File: src/rtl/cheri_cap_pkg.sv
// Shared constants, FSM encoding and beat address helper for the capability memory sequencer.
package cheri_cap_pkg;

    localparam int unsigned CAP_W         = 129;
    localparam int unsigned WORD_W        = 32;
    localparam int unsigned CAP_BYTES     = 16;
    localparam int unsigned BEATS_PER_CAP = 4;
    localparam int unsigned BEAT_W        = $clog2(BEATS_PER_CAP);
    localparam int unsigned CAP_OFS_W     = $clog2(CAP_BYTES);

    typedef enum logic [1:0] {
        ST_IDLE = 2'd0,
        ST_BEAT = 2'd1,
        ST_RESP = 2'd2
    } seq_state_t;

    // Word-aligned byte address of one beat; cap beats stay inside their 16-byte granule.
    function automatic logic [31:0] beat_addr(input logic [31:2] addr_w,
                                              input logic        cap,
                                              input logic [1:0]  beat);
        beat_addr = cap ? {addr_w[31:4], beat, 2'b00} : {addr_w, 2'b00};
    endfunction

endpackage

File: src/rtl/cap_tag_ram.sv
// Per-granule CHERI validity tag store: async clear, combinational read, synchronous write.
module cap_tag_ram #(
    parameter int unsigned ENTRIES = 64,
    parameter int unsigned IDX_W   = $clog2(ENTRIES)
) (
    input  logic             clk,
    input  logic             rst_n,
    input  logic             we,
    input  logic [IDX_W-1:0] idx,
    input  logic             din,
    output logic             rd_c
);

    logic [ENTRIES-1:0] tags;

    // Tag bits: cleared on reset, single-bit write per cycle.
    always_ff @(posedge clk or negedge rst_n) begin
        if (!rst_n) begin
            tags <= '0;
        end else if (we) begin
            tags[idx] <= din;
        end
    end

    assign rd_c = tags[idx];

endmodule

File: src/rtl/cap_mem_sequencer.sv
// Load/store sequencer between the MEM-stage request port and a 32-bit-word data memory.
// A capability access is split into four word beats, a word access is a single beat,
// and the validity tag lives in cap_tag_ram (one bit per 16-byte granule).
// Optional build macro CAP_ALIGN_CHECK_EN: misaligned requests return resp_err without
// touching memory; without it the offending low address bits are ignored.
module cap_mem_sequencer
    import cheri_cap_pkg::*;
#(
    parameter int unsigned TAG_ENTRIES = 64
) (
    input  logic              clk,
    input  logic              rst_n,
    input  logic              req_valid,
    output logic              req_ready,
    input  logic              req_write,
    input  logic              req_cap,
    input  logic [31:0]       req_addr,
    input  logic [CAP_W-1:0]  req_wdata,
    output logic              resp_valid,
    output logic [CAP_W-1:0]  resp_rdata,
    output logic              resp_err,
    output logic              mem_read,
    output logic              mem_write,
    output logic [31:0]       mem_addr,
    output logic [CAP_W-1:0]  mem_wd,
    input  logic [CAP_W-1:0]  mem_rd
);

    localparam int unsigned IDX_W  = $clog2(TAG_ENTRIES);
    localparam int unsigned PAD_W  = CAP_W - WORD_W;
    localparam int unsigned DATA_W = CAP_W - 1;
    localparam logic [BEAT_W-1:0] LAST_BEAT = BEAT_W'(BEATS_PER_CAP - 1);

`ifdef CAP_ALIGN_CHECK_EN
    localparam logic ALIGN_CHECK = 1'b1;
`else
    localparam logic ALIGN_CHECK = 1'b0;
`endif

    seq_state_t          state;
    logic [BEAT_W-1:0]   beat;
    logic [31:2]         r_addr;
    logic [CAP_W-1:0]    r_wdata;
    logic                r_write;
    logic                r_cap;
    logic [DATA_W-1:0]   data;

    logic [BEAT_W-1:0]   nxt_beat_c;
    logic                last_c;
    logic                misalign_c;
    logic [DATA_W-1:0]   asm_c;
    logic [IDX_W-1:0]    gran_c;
    logic                tag_we_c;
    logic                tag_din_c;
    logic                tag_rd_c;
    logic                unused_mem_rd;

    assign unused_mem_rd = &{1'b0, mem_rd[CAP_W-1:WORD_W]};

    assign nxt_beat_c = beat + BEAT_W'(1);
    assign last_c     = ~r_cap | (beat == LAST_BEAT);
    assign misalign_c = ALIGN_CHECK & (req_cap ? (req_addr[3:0] != 4'd0)
                                               : (req_addr[1:0] != 2'd0));
    assign gran_c     = r_addr[CAP_OFS_W +: IDX_W];
    assign tag_we_c   = (state == ST_BEAT) & last_c & r_write;
    assign tag_din_c  = r_cap & r_wdata[CAP_W-1];

    // Load data with the word returned by the current beat merged in.
    always_comb begin
        asm_c = data;
        asm_c[{beat, 5'b00000} +: WORD_W] = mem_rd[WORD_W-1:0];
    end

    cap_tag_ram #(
        .ENTRIES (TAG_ENTRIES),
        .IDX_W   (IDX_W)
    ) u_tag_ram (
        .clk   (clk),
        .rst_n (rst_n),
        .we    (tag_we_c),
        .idx   (gran_c),
        .din   (tag_din_c),
        .rd_c  (tag_rd_c)
    );

    // Sequencer FSM: accept in IDLE, one memory beat per cycle, one-cycle response pulse.
    always_ff @(posedge clk or negedge rst_n) begin
        if (!rst_n) begin
            state      <= ST_IDLE;
            beat       <= '0;
            r_addr     <= '0;
            r_wdata    <= '0;
            r_write    <= 1'b0;
            r_cap      <= 1'b0;
            data       <= '0;
            req_ready  <= 1'b1;
            resp_valid <= 1'b0;
            resp_rdata <= '0;
            resp_err   <= 1'b0;
            mem_read   <= 1'b0;
            mem_write  <= 1'b0;
            mem_addr   <= '0;
            mem_wd     <= '0;
        end else begin
            resp_valid <= 1'b0;
            resp_err   <= 1'b0;
            case (state)
                ST_IDLE: begin
                    if (req_valid) begin
                        r_addr    <= req_addr[31:2];
                        r_wdata   <= req_wdata;
                        r_write   <= req_write;
                        r_cap     <= req_cap;
                        beat      <= '0;
                        req_ready <= 1'b0;
                        if (misalign_c) begin
                            state      <= ST_RESP;
                            resp_valid <= 1'b1;
                            resp_err   <= 1'b1;
                            resp_rdata <= '0;
                        end else begin
                            state     <= ST_BEAT;
                            mem_read  <= ~req_write;
                            mem_write <= req_write;
                            mem_addr  <= beat_addr(req_addr[31:2], req_cap, 2'd0);
                            mem_wd    <= req_write ? {{PAD_W{1'b0}}, req_wdata[WORD_W-1:0]} : '0;
                        end
                    end
                end
                ST_BEAT: begin
                    if (!r_write) begin
                        data <= asm_c;
                    end
                    if (last_c) begin
                        state      <= ST_RESP;
                        mem_read   <= 1'b0;
                        mem_write  <= 1'b0;
                        mem_addr   <= '0;
                        mem_wd     <= '0;
                        resp_valid <= 1'b1;
                        if (r_write) begin
                            resp_rdata <= '0;
                        end else if (r_cap) begin
                            resp_rdata <= {tag_rd_c, asm_c};
                        end else begin
                            resp_rdata <= {{PAD_W{1'b0}}, asm_c[WORD_W-1:0]};
                        end
                    end else begin
                        beat     <= nxt_beat_c;
                        mem_addr <= beat_addr(r_addr, r_cap, nxt_beat_c);
                        mem_wd   <= r_write ? {{PAD_W{1'b0}}, r_wdata[{nxt_beat_c, 5'b00000} +: WORD_W]}
                                            : '0;
                    end
                end
                ST_RESP: begin
                    state     <= ST_IDLE;
                    req_ready <= 1'b1;
                end
                default: begin
                    state     <= ST_IDLE;
                    req_ready <= 1'b1;
                end
            endcase
        end
    end

endmodule

File: config.mk
export PLATFORM = ihp-sg13g2
export DESIGN_NAME = cap_mem_sequencer
export DESIGN_NICKNAME = d
export VERILOG_FILES = /design/src/rtl/cheri_cap_pkg.sv /design/src/rtl/cap_tag_ram.sv /design/src/rtl/cap_mem_sequencer.sv
export SDC_FILE = /design/constraint.sdc
export NUM_CORES = 1
export LEC_CHECK = 0
export BUFFER_PORTS_ARGS = -buffer_cell sg13g2_buf_2
export CORE_UTILIZATION = 55
export CTS_CLUSTER_SIZE = 8
export DETAILED_ROUTE_END_ITERATION = 12
export GPL_ROUTABILITY_DRIVEN = 0
export GPL_TIMING_DRIVEN = 0
export PLACE_DENSITY = 0.93
export SYNTH_ARGS = -nofsm -noshare
export SYNTH_HDL_FRONTEND = slang
export SYNTH_SLANG_ARGS = --single-unit
File: constraint.sdc
create_clock -name clk -period 2.56 [get_ports clk]
set_input_delay 0.512 -clock clk [delete_from_list [all_inputs] [get_ports clk]]
set_output_delay 0.512 -clock clk [all_outputs]
set_load 0.01 [all_outputs]
* Word level (Yosys, flattened, before mapping) *
Cells that the tools add are included.

word-level totals
  word-level logic and storage cells = 79
  output and inout port bits = 295
  flip-flop bits (word level) = 651
  input bits = 295

operators by class
  add/sub/neg operators = 2
  reduce and logical (&&, ||, !) cells = 11
  eq/ne operators = 5
  shift-type cells = 3
  bitwise operators = 8
  magnitude comparators = 2
  multiplexer cells = 33

operators with widths
  cell                      number
  $mux 129                  3
  $pmux 129 s2              1
  $mux 32                   5
  $shiftx 129x8->32         1
  $bwmux 128                1
  $shift 32x9->128 const A  1
  $shiftx 32x9->128         1
  $bwmux 64                 1
  $pmux 32 s2               1
  $reduce_and 2->1          6
  $neg 7->9                 1
  $mux 1                    8
  $mux 2                    4
  $mux 4                    2
  $pmux 2 s2                2
  $lt 6x7->1 const B        1
  $bmux 1 s6                1
  $demux 1 s6               1
  $ge 6x1->1 const B        1
  $ne 2x2->1 const B        3
  $pmux 1 s2                3
  $reduce_and 3->1          2
  $not 1->1                 4
  $and 1x1->1               3
  other kinds (7)           7

* Depth between registers and ports, before layout *
Gate-level depths: netlist of the first run.

  depth in word-level cells = 5
  depth in mapped cells = 12
  depth with buffers taken out = 6

* Modules after synthesis *
From an unflattened synthesis of the first run, not the netlist that was laid out.

second synthesis, totals
  cell total of the unflattened synthesis = 1989
  area, all modules = 44016.7 µm²

modules (own cells, without submodules)
  module             sequential area each (µm²)  times used  area an instance (µm²)  cells each
  cap_mem_sequencer  22240.9                     1           37797.1                 1688
  cap_tag_ram        3135.3                      1           6219.6                  301

* Worst setup path before layout of the first run *
OpenSTA, ideal clock, no wires.

  kind = register to register
  start point = register beat[1]
  end point = register u_tag_ram.tags[7]
  buffers on the path = 3
  cell stages (with the launch flop) = 10
  clock period less this slack = 1.274 ns
  library setup time = 0.122 ns
  slack = 1.286 ns
  data arrival time = 1.152 ns
  data required time = 2.438 ns
  cell sequence = dfrbpq_1 buf_16 nand2_2 a21o_1 buf_4 nor3_2 nor2b_2 buf_8 nor2b_2 mux2_1

between the ends
  word-level cells in the longest chain between the ends = 4

RTL lines
  item                             RTL line                  RTL
  from (decl)                      cap_mem_sequencer.sv:41   logic [BEAT_W-1:0] beat;
  from (signal assigned)           cap_mem_sequencer.sv:149  beat <= nxt_beat_c;
  $eq 2x2->1                       cap_mem_sequencer.sv:61   assign last_c = ~r_cap | (beat == LAST_BEAT);
  $or 1x1->1                       cap_mem_sequencer.sv:61
  $and 1x1->1 (2 in a row)         cap_mem_sequencer.sv:65   assign tag_we_c = (state == ST_BEAT) & last_c & r_write;
  to (signal, indexed assignment)  cap_tag_ram.sv:21         tags[idx] <= din;
  to (decl)                        cap_tag_ram.sv:14         logic [ENTRIES-1:0] tags;

No other way between the ends.
A chain may end at the register's enable or synchronous reset.

* Worst setup path after layout of the first run *
  start point = register beat[1]
  end point = register resp_rdata[83]

between the ends
  word-level cells in the longest chain between the ends = 5
  elaborated cells between the ends (all ways) = 9
  classes of those cells = 1 x add/sub; 1 x eq/ne; 2 x shift; 3 x mux; 1 x bitwise; 1 x reduce/logical

RTL lines
  item                                                   RTL line                  RTL
  $neg 7->9                                              cap_mem_sequencer.sv:71   asm_c[{beat, 5'b00000} +: WORD_W] = mem_rd[WORD_W-1:0];
  $shiftx 32x9->128 or $shift 32x9->128 (tied branches)  cap_mem_sequencer.sv:71
  $bwmux 128                                             cap_mem_sequencer.sv:71
  $mux 129                                               cap_mem_sequencer.sv:143  end else if (r_cap) begin
  $mux 129                                               cap_mem_sequencer.sv:141  if (r_write) begin
  to (signal assigned)                                   cap_mem_sequencer.sv:144  resp_rdata <= {tag_rd_c, asm_c};
  to (signal assigned)                                   cap_mem_sequencer.sv:146  resp_rdata <= {{PAD_W{1'b0}}, asm_c[WORD_W-1:0]};
  to (decl)                                              cap_mem_sequencer.sv:20   output logic [CAP_W-1:0] resp_rdata,

Parallel ways exist; a longest one is shown, timed or not.

==> results of run 1 <==
-- routing by layer --
layer | routed length [microns] | up-vias | share of wire [%] | track usage, %
Metal2 | 56000 | 8846 | 51 | 37.0
Metal4 | 9680 | 13 | 8.9 | 2.22
Metal1 | - | 8159 | - | -
Metal3 | 43300 | 1061 | 40 | 20.4
Metal5 | 218 | - | 0.20 | 0.0325
-- layout by cell type (no fill, tap or decap), types with 10 or more instances in the layout --
cell type,n
buf_16,98
buf_2,418
mux2_1,356
tielo,100
a22oi_1,195
inv_1,139
mux4_1,42
buf_1,394
nor2_1,41
o21ai_1,74
nand3_1,10
nand2b_1,10
buf_4,22
dfrbpq_1,518
nand2_1,108
-- path summary, 6_finish.rpt --
check	endpoint	slack, ns	cells after the start
worst max-delay path	resp_rdata[83]	0.19	13
max in group asynchronous	r_addr[13]	0.95	6
worst max register to register	resp_rdata[83]	0.19	13
worst min-delay path	mem_read	0.26	2
worst min register to register	mem_addr[4]	0.29	2
min in group asynchronous	resp_rdata[29]	0.69	3
-- critical path: cells and delay by family, from the launching register on --
kind | cells | cell delay [ns]
buf+inv | 10 | 1.63
compound gates | 2 | 0.30
flops | 1 | 0.20
simple gates | 1 | 0.12
-- power by group through the flow --
stage	registers (mW)	logic [mW]	clock network, mW
2_1_floorplan	15.8	4.66	0
3_3_place_gp	16.1	6.75	0
3_5_place_dp	16.0	7.50	0
4_1_cts	16.0	7.63	8.04
5_1_grt	16.2	8.21	8.34
6_report	16.0	7.71	8.07
-- logic make-up (layout without fill, tap and decap cells) --
logic type,Yosys count,after routing,synth area share [%]
flops,518,518,61.2
simple gates,215,215,4.28
other cells,1,100,0.0175
mux,398,398,19.5
buf+inv,421,1083,7.91
compound gates,283,283,7.09
-- state kept, by name, summed over array words and instances, names as in the netlist --
register and flops:
beat 2, data 96, mem_addr 30, mem_read 1
mem_wd 32, mem_write 1, r_addr 28, r_cap 1
r_wdata 129, r_write 1, req_ready 1, resp_rdata 129
resp_valid 1, state 2, u_tag_ram.tags 64
-- final cells by class --
type                            count  area [sq um]
Fill cell                        2912         23300
Multi-Input combinational cell    896         12800
Sequential cell                   518         25400
Buffer                            280          2510
Tie cell                          100           726
Clock inverter                      1          7.26
Timing Repair Buffer              564          4740
Inverter                          141           771
Clock buffer                       97          4380
-- stage by stage --
stage / cell area (sq um) / setup TNS (ns) / total power, mW
after floorplan: 42200 / 0 / 20.4
after global placement: 45400 / -2018.77 / 22.8
final: 51300 / 0 / 31.8
after detailed placement: 46900 / 0 / 23.5
after CTS: 51300 / 0 / 31.7
after global routing: 51300 / 0 / 32.7
==> impl_metrics.yaml, run 1 <==
run_status:
  outcome: "complete, but fails checks"
  violations: "max-fanout violations"
finish:
  nets: 2878
  drive_above_1_share_pct: 21.7
  fin_util_pct: 68.8
  final_cell_count_no_fill: 2597
  antenna_cells: 0
  areaGrowthSynthToFinish_pct: 23.8
setup_path:
  cp-end-kind: "register"
  cp_slowest_stage_delay_ns: 0.24
  setup.worst_path.start_class: "register"
  critical_path_class: "register to register"
  critPathMaxFanout: 8
  worstReg2RegStart: "beat[1]"
  startpoint: "beat[1]"
  required_ns: 2.85
  worstPathArrival_ns: 2.66
  cpMaxStageDelayCell: "buf_1"
  path_cells: "buf_16 -> buf_1 -> nand2_2 -> a21o_1 -> buf_4 -> buf_4 -> buf_1 -> buf_4 -> buf_1 -> buf_4 -> buf_1 -> a22oi_1 -> inv_1"
synth:
  synthCells: 1836
  synth_top_cell_area_share_pct: 61.2
  synth_cell_types: 34
  synthTopCellsByArea: "dfrbpq_1 (61%), mux2_1 (16%), a22oi_1 (5.1%), mux4_1 (3.9%), buf_1 (3.3%)"
  synth_common_cells: "dfrbpq_1 (518), mux2_1 (356), a22oi_1 (195), buf_1 (188), inv_1 (139)"
  synthFlopType: "dfrbpq_1"
  syn_area_per_cell_sq_um: 22.6
  yosysMostFrequentCell: "dfrbpq_1"
  yosys.area.top_type: "dfrbpq_1"
  synth_seq_cells: 518
  yosysWarnings: 1
  seq_area_frac_synth_pct: 61.2
  syn-cell-area_sq_um: 41400
clock_network:
  h-tree-depth: 4
  cts_tree: "built"
  clk_pin_slew_worst_paths_ns: 0.02
  numCtsBuffers: 82
  cts_setup_buffers: 0
  cts-root-buf: "buf_8"
  cts_resized: 0
  cts_sinks: 518
  cts_hold_buf: 0
  cts_buffer_depth: 3
  clock_latency_ns: 0.41
sta:
  worst_clock_skew_ns: 0.0111
  tightest_slew_ns: 0.487
  drv_fanout: 1
  slew_headroom_pct: 80.6
  finalCriticalPeriod_ns: 2.37
  final.setup.worst_slack_ns: 0.185
  rsz0062_at_grt: "no"
  fmax_mhz: 421
  slew_violations: 0
  hold_ws_ns: 0.264
  finalHoldViolations: 0
  final-setup-viol-count: 0
  finalCritPeriodShare_pct: 92.8
floorplan:
  die_width_microns: 309
  die_y_microns: 309
  io_pins: 590
  die-area_sq_um: 95800
  initial_core_util_pct: 55.6
  fp.coreArea_sq_um: 74600
  rows: 72
  tapCellCount: 0
min_path:
  min_from: "req_write"
  hold_class: "primary input to register"
routing:
  drc: 0
  wl_mm: 109
  dr_total_vias: 18100
  route.detailed.vias_per_inst: 6.96
  ant_nets: 0
  drt_iter0_drc: 1426
  first_pass_iters: 5
  wl_per_cell_microns: 42.1
power_and_ir_drop:
  power.switching_mw: 7.66
  p_seq_share_pct: 50.4
  max-vdd-ir-drop_mv: 8.84
  sw_frac_of_total_pct: 24.1
  clkPwrFrac_pct: 25.4
  leakage_nw: 1940
  power_per_cell_area_nw_per_um2: 620
  comb_power_share_pct: 24.2
  p_int_mw: 24.1
placed_design:
  port_buffers: 358
  dp_hpwl_mm: 83.9
  place_ws_ns: 0.226
  dp_cells: 2499
global_route:
  grt_pass1_vias: 18300
  grt_overflow: 0
  grt_max_degree: 17
  grt_pass1_wl_mm: 157
  grt_use_total_pct: 14.5
  antenna_found_initial: 0
job:
  cap_viol_max_count: 0
(Power assumes the default switching activity.)
==> inputs of run 2 (changes only) <==
==> constraint.sdc (replaced) <==
create_clock -name clk -period 2.56 [get_ports clk]
set_input_delay 0.256 -clock clk [delete_from_list [all_inputs] [get_ports clk]]
set_output_delay 0.256 -clock clk [all_outputs]
set_load 0.01 [all_outputs]
==> impl_metrics.yaml, run 2 (synthesized netlist as in run 1, its figures left out) <==
sta:
  fmax_mhz: 420
  rsz0062_at_grt: "no"
  finalCriticalPeriod_ns: 2.38
  drv_fanout: 1
  worst_clock_skew_ns: 0.0109
  finalSetupTns_ns: 0
  finalCritPeriodShare_pct: 93.1
  final-setup-viol-count: 0
  tightest_slew_ns: 0.445
  slew_headroom_pct: 82.3
  finalHoldViolations: 0
  hold_ws_ns: 0.0409
  slew_violations: 0
finish:
  areaGrowthSynthToFinish_pct: 25.4
  nets: 2919
  antenna_cells: 0
  finalInstanceArea_sq_um: 52000
  top_regs: "r_wdata x129, resp_rdata x129, data x96"
  final_common_cell: "dfrbpq_1"
  drive_above_1_share_pct: 21.3
  final_cell_count_no_fill: 2638
  layout_common_cells: "dfrbpq_1 (518), buf_2 (418), buf_1 (394)"
power_and_ir_drop:
  power_per_cell_area_nw_per_um2: 615
  max-vdd-ir-drop_mv: 9.46
  power.switching_mw: 7.80
  p_seq_share_pct: 50.3
  power_mw: 32.0
  p_int_mw: 24.2
  clkPwrFrac_pct: 25.3
  comb_power_share_pct: 24.4
  sw_frac_of_total_pct: 24.4
  leakage_nw: 1920
global_route:
  grt_pass1_wl_mm: 157
  grt_max_degree: 17
  grt_overflow: 0
  grt_use_total_pct: 14.5
  use_metal2_pct: 37.0
  antenna_found_initial: 0
  top_usage_layer: "Metal2"
  grtUsagemetal3_pct: 20.4
  grt_pass1_vias: 18400
  metal4_usage_pct: 2.48
clock_network:
  cts_resized: 0
  cts_tree: "built"
  h-tree-depth: 4
  clk_pin_slew_worst_paths_ns: 0.03
  cts_sinks: 518
  numCtsBuffers: 82
  clock_latency_ns: 0.41
  cts-root-buf: "buf_8"
  cts_setup_buffers: 0
  cts_buffer_depth: 3
routing:
  first_pass_iters: 5
  dr_total_vias: 18500
  wl_per_cell_microns: 42.6
  ant_nets: 0
  drt_iter0_drc: 1655
  drc: 0
  route.detailed.vias_per_inst: 7.02
  wl_mm: 112
setup_path:
  critical_path_class: "register to register"
  critPathMaxFanout: 8
  worstPathArrival_ns: 2.67
  cpMaxStageDelayCell: "buf_1"
  reg2regPathDepth: 13
  critPathTopFamily: "buffers and inverters"
  cp_slowest_stage_delay_ns: 0.24
  cp-end-kind: "register"
  path_cells: "buf_16 -> buf_1 -> nand2_2 -> a21o_1 -> buf_4 -> buf_4 -> buf_1 -> buf_4 -> buf_1 -> buf_4 -> buf_1 -> a22oi_1 -> inv_1"
  path_buf_inv: 10
  required_ns: 2.85
  path_depth: 13
  setup.worst_path.start_class: "register"
placed_design:
  dpl_cell_area_sq_um: 46900
  port_buffers: 358
  dp_hpwl_mm: 83.9
  dp_cells: 2499
run_status:
  violations: "max-fanout violations"
  outcome: "complete, but fails checks"
min_path:
  whs_path_depth: 2
  hold_class: "primary input to register"
floorplan:
  die-area_sq_um: 95800
  io_pins: 590
  die_width_microns: 309
  fp.coreArea_sq_um: 74600
  initial_core_util_pct: 55.6
  die_y_microns: 309
  tapCellCount: 0
  rows: 72
job:
  cap_viol_max_count: 0
run 2: what timing repair did:
item	in CTS	in global routing
hold buffers	8	33
setup endpoints to repair	0	0
endpoints found under the hold margin	8	33
run 2: path summary, 6_finish.rpt:
path | start | endpoint | slack, ns
min reg2reg | state[1] | req_ready | 0.29
max reg2reg | beat[1] | resp_rdata[72] | 0.18
max in group asynchronous | rst_n | r_addr[13] | 1.19
min | req_wdata[45] | r_wdata[45] | 0.04
max | beat[1] | resp_rdata[72] | 0.18
min in group asynchronous | rst_n | resp_rdata[29] | 0.46
run 2: metrics by stage:
step / worst slack [ns] / utilization [%]
final: 0.177 / 69.7
after global routing: 0.0481 / 69.7
after global placement: -3.96 / 60.9
after detailed placement: 0.226 / 62.9
after floorplan: 1.29 / -
after CTS: 0.188 / 68.9
run 2: final cells by class:
cell class                      count  area [sq um]
Buffer                            280          2510
Timing Repair Buffer              605          5410
Fill cell                        2845         22600
Clock inverter                      1          7.26
Clock buffer                       97          4380
Sequential cell                   518         25400
Inverter                          141           771
Tie cell                          100           726
Multi-Input combinational cell    896         12800
run 2: metal layers:
metal | routed length [microns] | vias to the layer above
Metal5 | 224 | -
Metal4 | 10900 | 20
Metal3 | 43900 | 1195
Metal2 | 57300 | 9042
Metal1 | - | 8255
run 2: power by group through the flow:
stage / sequential [mW] / clock (mW) / combinational [mW]
2_1_floorplan: 15.8 / 0 / 4.66
3_3_place_gp: 16.1 / 0 / 6.75
3_5_place_dp: 16.0 / 0 / 7.50
4_1_cts: 16.0 / 8.04 / 7.63
5_1_grt: 16.2 / 8.36 / 8.29
6_report: 16.1 / 8.10 / 7.80
==> inputs of run 3 (changes only) <==
CELL_PAD_IN_SITES_DETAIL_PLACEMENT = 1   (was not set)
CELL_PAD_IN_SITES_GLOBAL_PLACEMENT = 1   (was not set)
CORE_MARGIN = 25   (was not set)
CORE_UTILIZATION = 48   (was 55)
PLACE_DENSITY = 0.95   (was 0.93)
SETUP_SLACK_MARGIN = 0.1   (was not set)
==> impl_metrics.yaml, run 3 (synthesized netlist as in run 1, its figures left out) <==
run_status:
  outcome: "complete, but fails checks"
  violations: "max-fanout violations"
routing:
  dr_total_vias: 18900
  drc: 0
  first_pass_iters: 5
  drt_iter0_drc: 1671
  wl_per_cell_microns: 50.8
  wl_mm: 132
  route.detailed.vias_per_inst: 7.27
  ant_nets: 0
power_and_ir_drop:
  power_per_cell_area_nw_per_um2: 632
  max-vdd-ir-drop_mv: 8.95
  leakage_nw: 2270
sta:
  hold_ws_ns: 0.0899
  worst_clock_skew_ns: 0.00817
  rsz0062_at_grt: "no"
  finalHoldViolations: 0
  slew_headroom_pct: 80.6
  drv_fanout: 1
  fmax_mhz: 429
  finalCritPeriodShare_pct: 91.1
  final-setup-viol-count: 0
  final.setup.worst_slack_ns: 0.228
  finalCriticalPeriod_ns: 2.33
  slew_violations: 0
  tightest_slew_ns: 0.487
floorplan:
  fp.coreArea_sq_um: 85400
  die-area_sq_um: 118000
  rows: 77
  initial_core_util_pct: 48.5
  die_width_microns: 344
  tapCellCount: 0
  io_pins: 590
  die_y_microns: 344
finish:
  final_common_cell: "dfrbpq_1"
  fin_util_pct: 60.1
  layout_common_cells: "dfrbpq_1 (518), buf_2 (422), buf_1 (391)"
  nets: 2879
  drive_above_1_share_pct: 21.8
  antenna_cells: 0
  top_regs: "r_wdata x129, resp_rdata x129, data x96"
  final_cell_count_no_fill: 2598
  areaGrowthSynthToFinish_pct: 23.8
clock_network:
  cts_buffer_depth: 3
  clock_latency_ns: 0.33
  cts_setup_buffers: 0
  cts-root-buf: "buf_16"
  cts_sinks: 518
  cts_tree: "built"
  clk_pin_slew_worst_paths_ns: 0.02
  numCtsBuffers: 82
  h-tree-depth: 4
job:
  cap_viol_max_count: 0
global_route:
  top_usage_layer: "Metal2"
  antenna_found_initial: 0
  metal4_usage_pct: 2.17
  grt_use_total_pct: 14.2
  grt_max_degree: 17
  grt_pass1_wl_mm: 184
  grt_overflow: 0
  use_metal2_pct: 37.5
  grtUsagemetal3_pct: 19.3
  grt_pass1_vias: 19300
setup_path:
  setup.worst_path.start_class: "register"
  worstPathArrival_ns: 2.52
  critPathMaxFanout: 8
  cp-end-kind: "register"
  required_ns: 2.74
  critical_path_class: "register to register"
placed_design:
  dp_cells: 2500
  dp_hpwl_mm: 98.4
  place_ws_ns: -0.00630
  port_buffers: 358
min_path:
  hold_class: "primary input to register"
[run 3: changes by cell type in the layout (fill, tap and decap cells not counted)]
cell           change
dlygate4sd3_1     -41
buf_2              +4
buf_8              -1
buf_16             +1
buf_1              -3
[run 3: per-layer routing]
layer | wire, microns | share of wire, %
Metal2 | 70700 | 54
Metal3 | 50500 | 38
Metal5 | 68 | 0.052
Metal4 | 10700 | 8.1
[run 3: worst paths after layout]
check | endpoint | startpoint | slack, ns | cells after the start
worst min-delay path | mem_read | req_write | 0.09 | 2
worst min register to register | mem_wd[9] | mem_wd[9] | 0.28 | 2
worst max-delay path | resp_rdata[89] | beat[0] | 0.23 | 13
worst max register to register | resp_rdata[89] | beat[0] | 0.23 | 13
max in group asynchronous | u_tag_ram.tags[15] | rst_n | 0.88 | 7
min in group asynchronous | r_wdata[91] | rst_n | 0.58 | 3
[run 3: per-stage QoR]
step	TNS [ns]	power (mW)	instance area (sq um)
after floorplan	0	20.4	42200
after CTS	0	32.3	51300
after global placement	-1919.13	23.0	45400
after global routing	0	33.4	51300
after detailed placement	-0.00630	23.8	46900
final	0	32.4	51300
[run 3: final cells by class]
class / instances / area [sq um]
buffer: 280 / 2510
clock buffer: 97 / 4400
clock inverter: 1 / 7.26
fill: 4952 / 34000
inverter: 141 / 771
multi-input combinational: 896 / 12800
sequential: 518 / 25400
tie: 100 / 726
timing repair buffer: 565 / 4760
[run 3: worst max-delay path: stages (launching register included)]
cell and delay [ns]:
dfrbpq_1 0.21, buf_16 0.09, buf_1 0.27, nand2_2 0.19, a21o_1 0.16, buf_4 0.10
buf_4 0.10, buf_2 0.15, buf_4 0.13, buf_2 0.16, buf_4 0.13, buf_2 0.15
a22oi_1 0.20, inv_1 0.12
[run 3: repair_timing]
item	in CTS	in global routing
hold buffers	0	0
endpoints found under the setup margin	53	3
gates resized for setup	2	2
pin swaps	0	0
[run 3: power breakdown]
part / switching, mW / internal, mW / total, mW
clock network: 2.69 / 5.50 / 8.19
logic: 4.32 / 3.75 / 8.07
registers: 1.24 / 14.9 / 16.2
total: 8.25 / 24.2 / 32.4
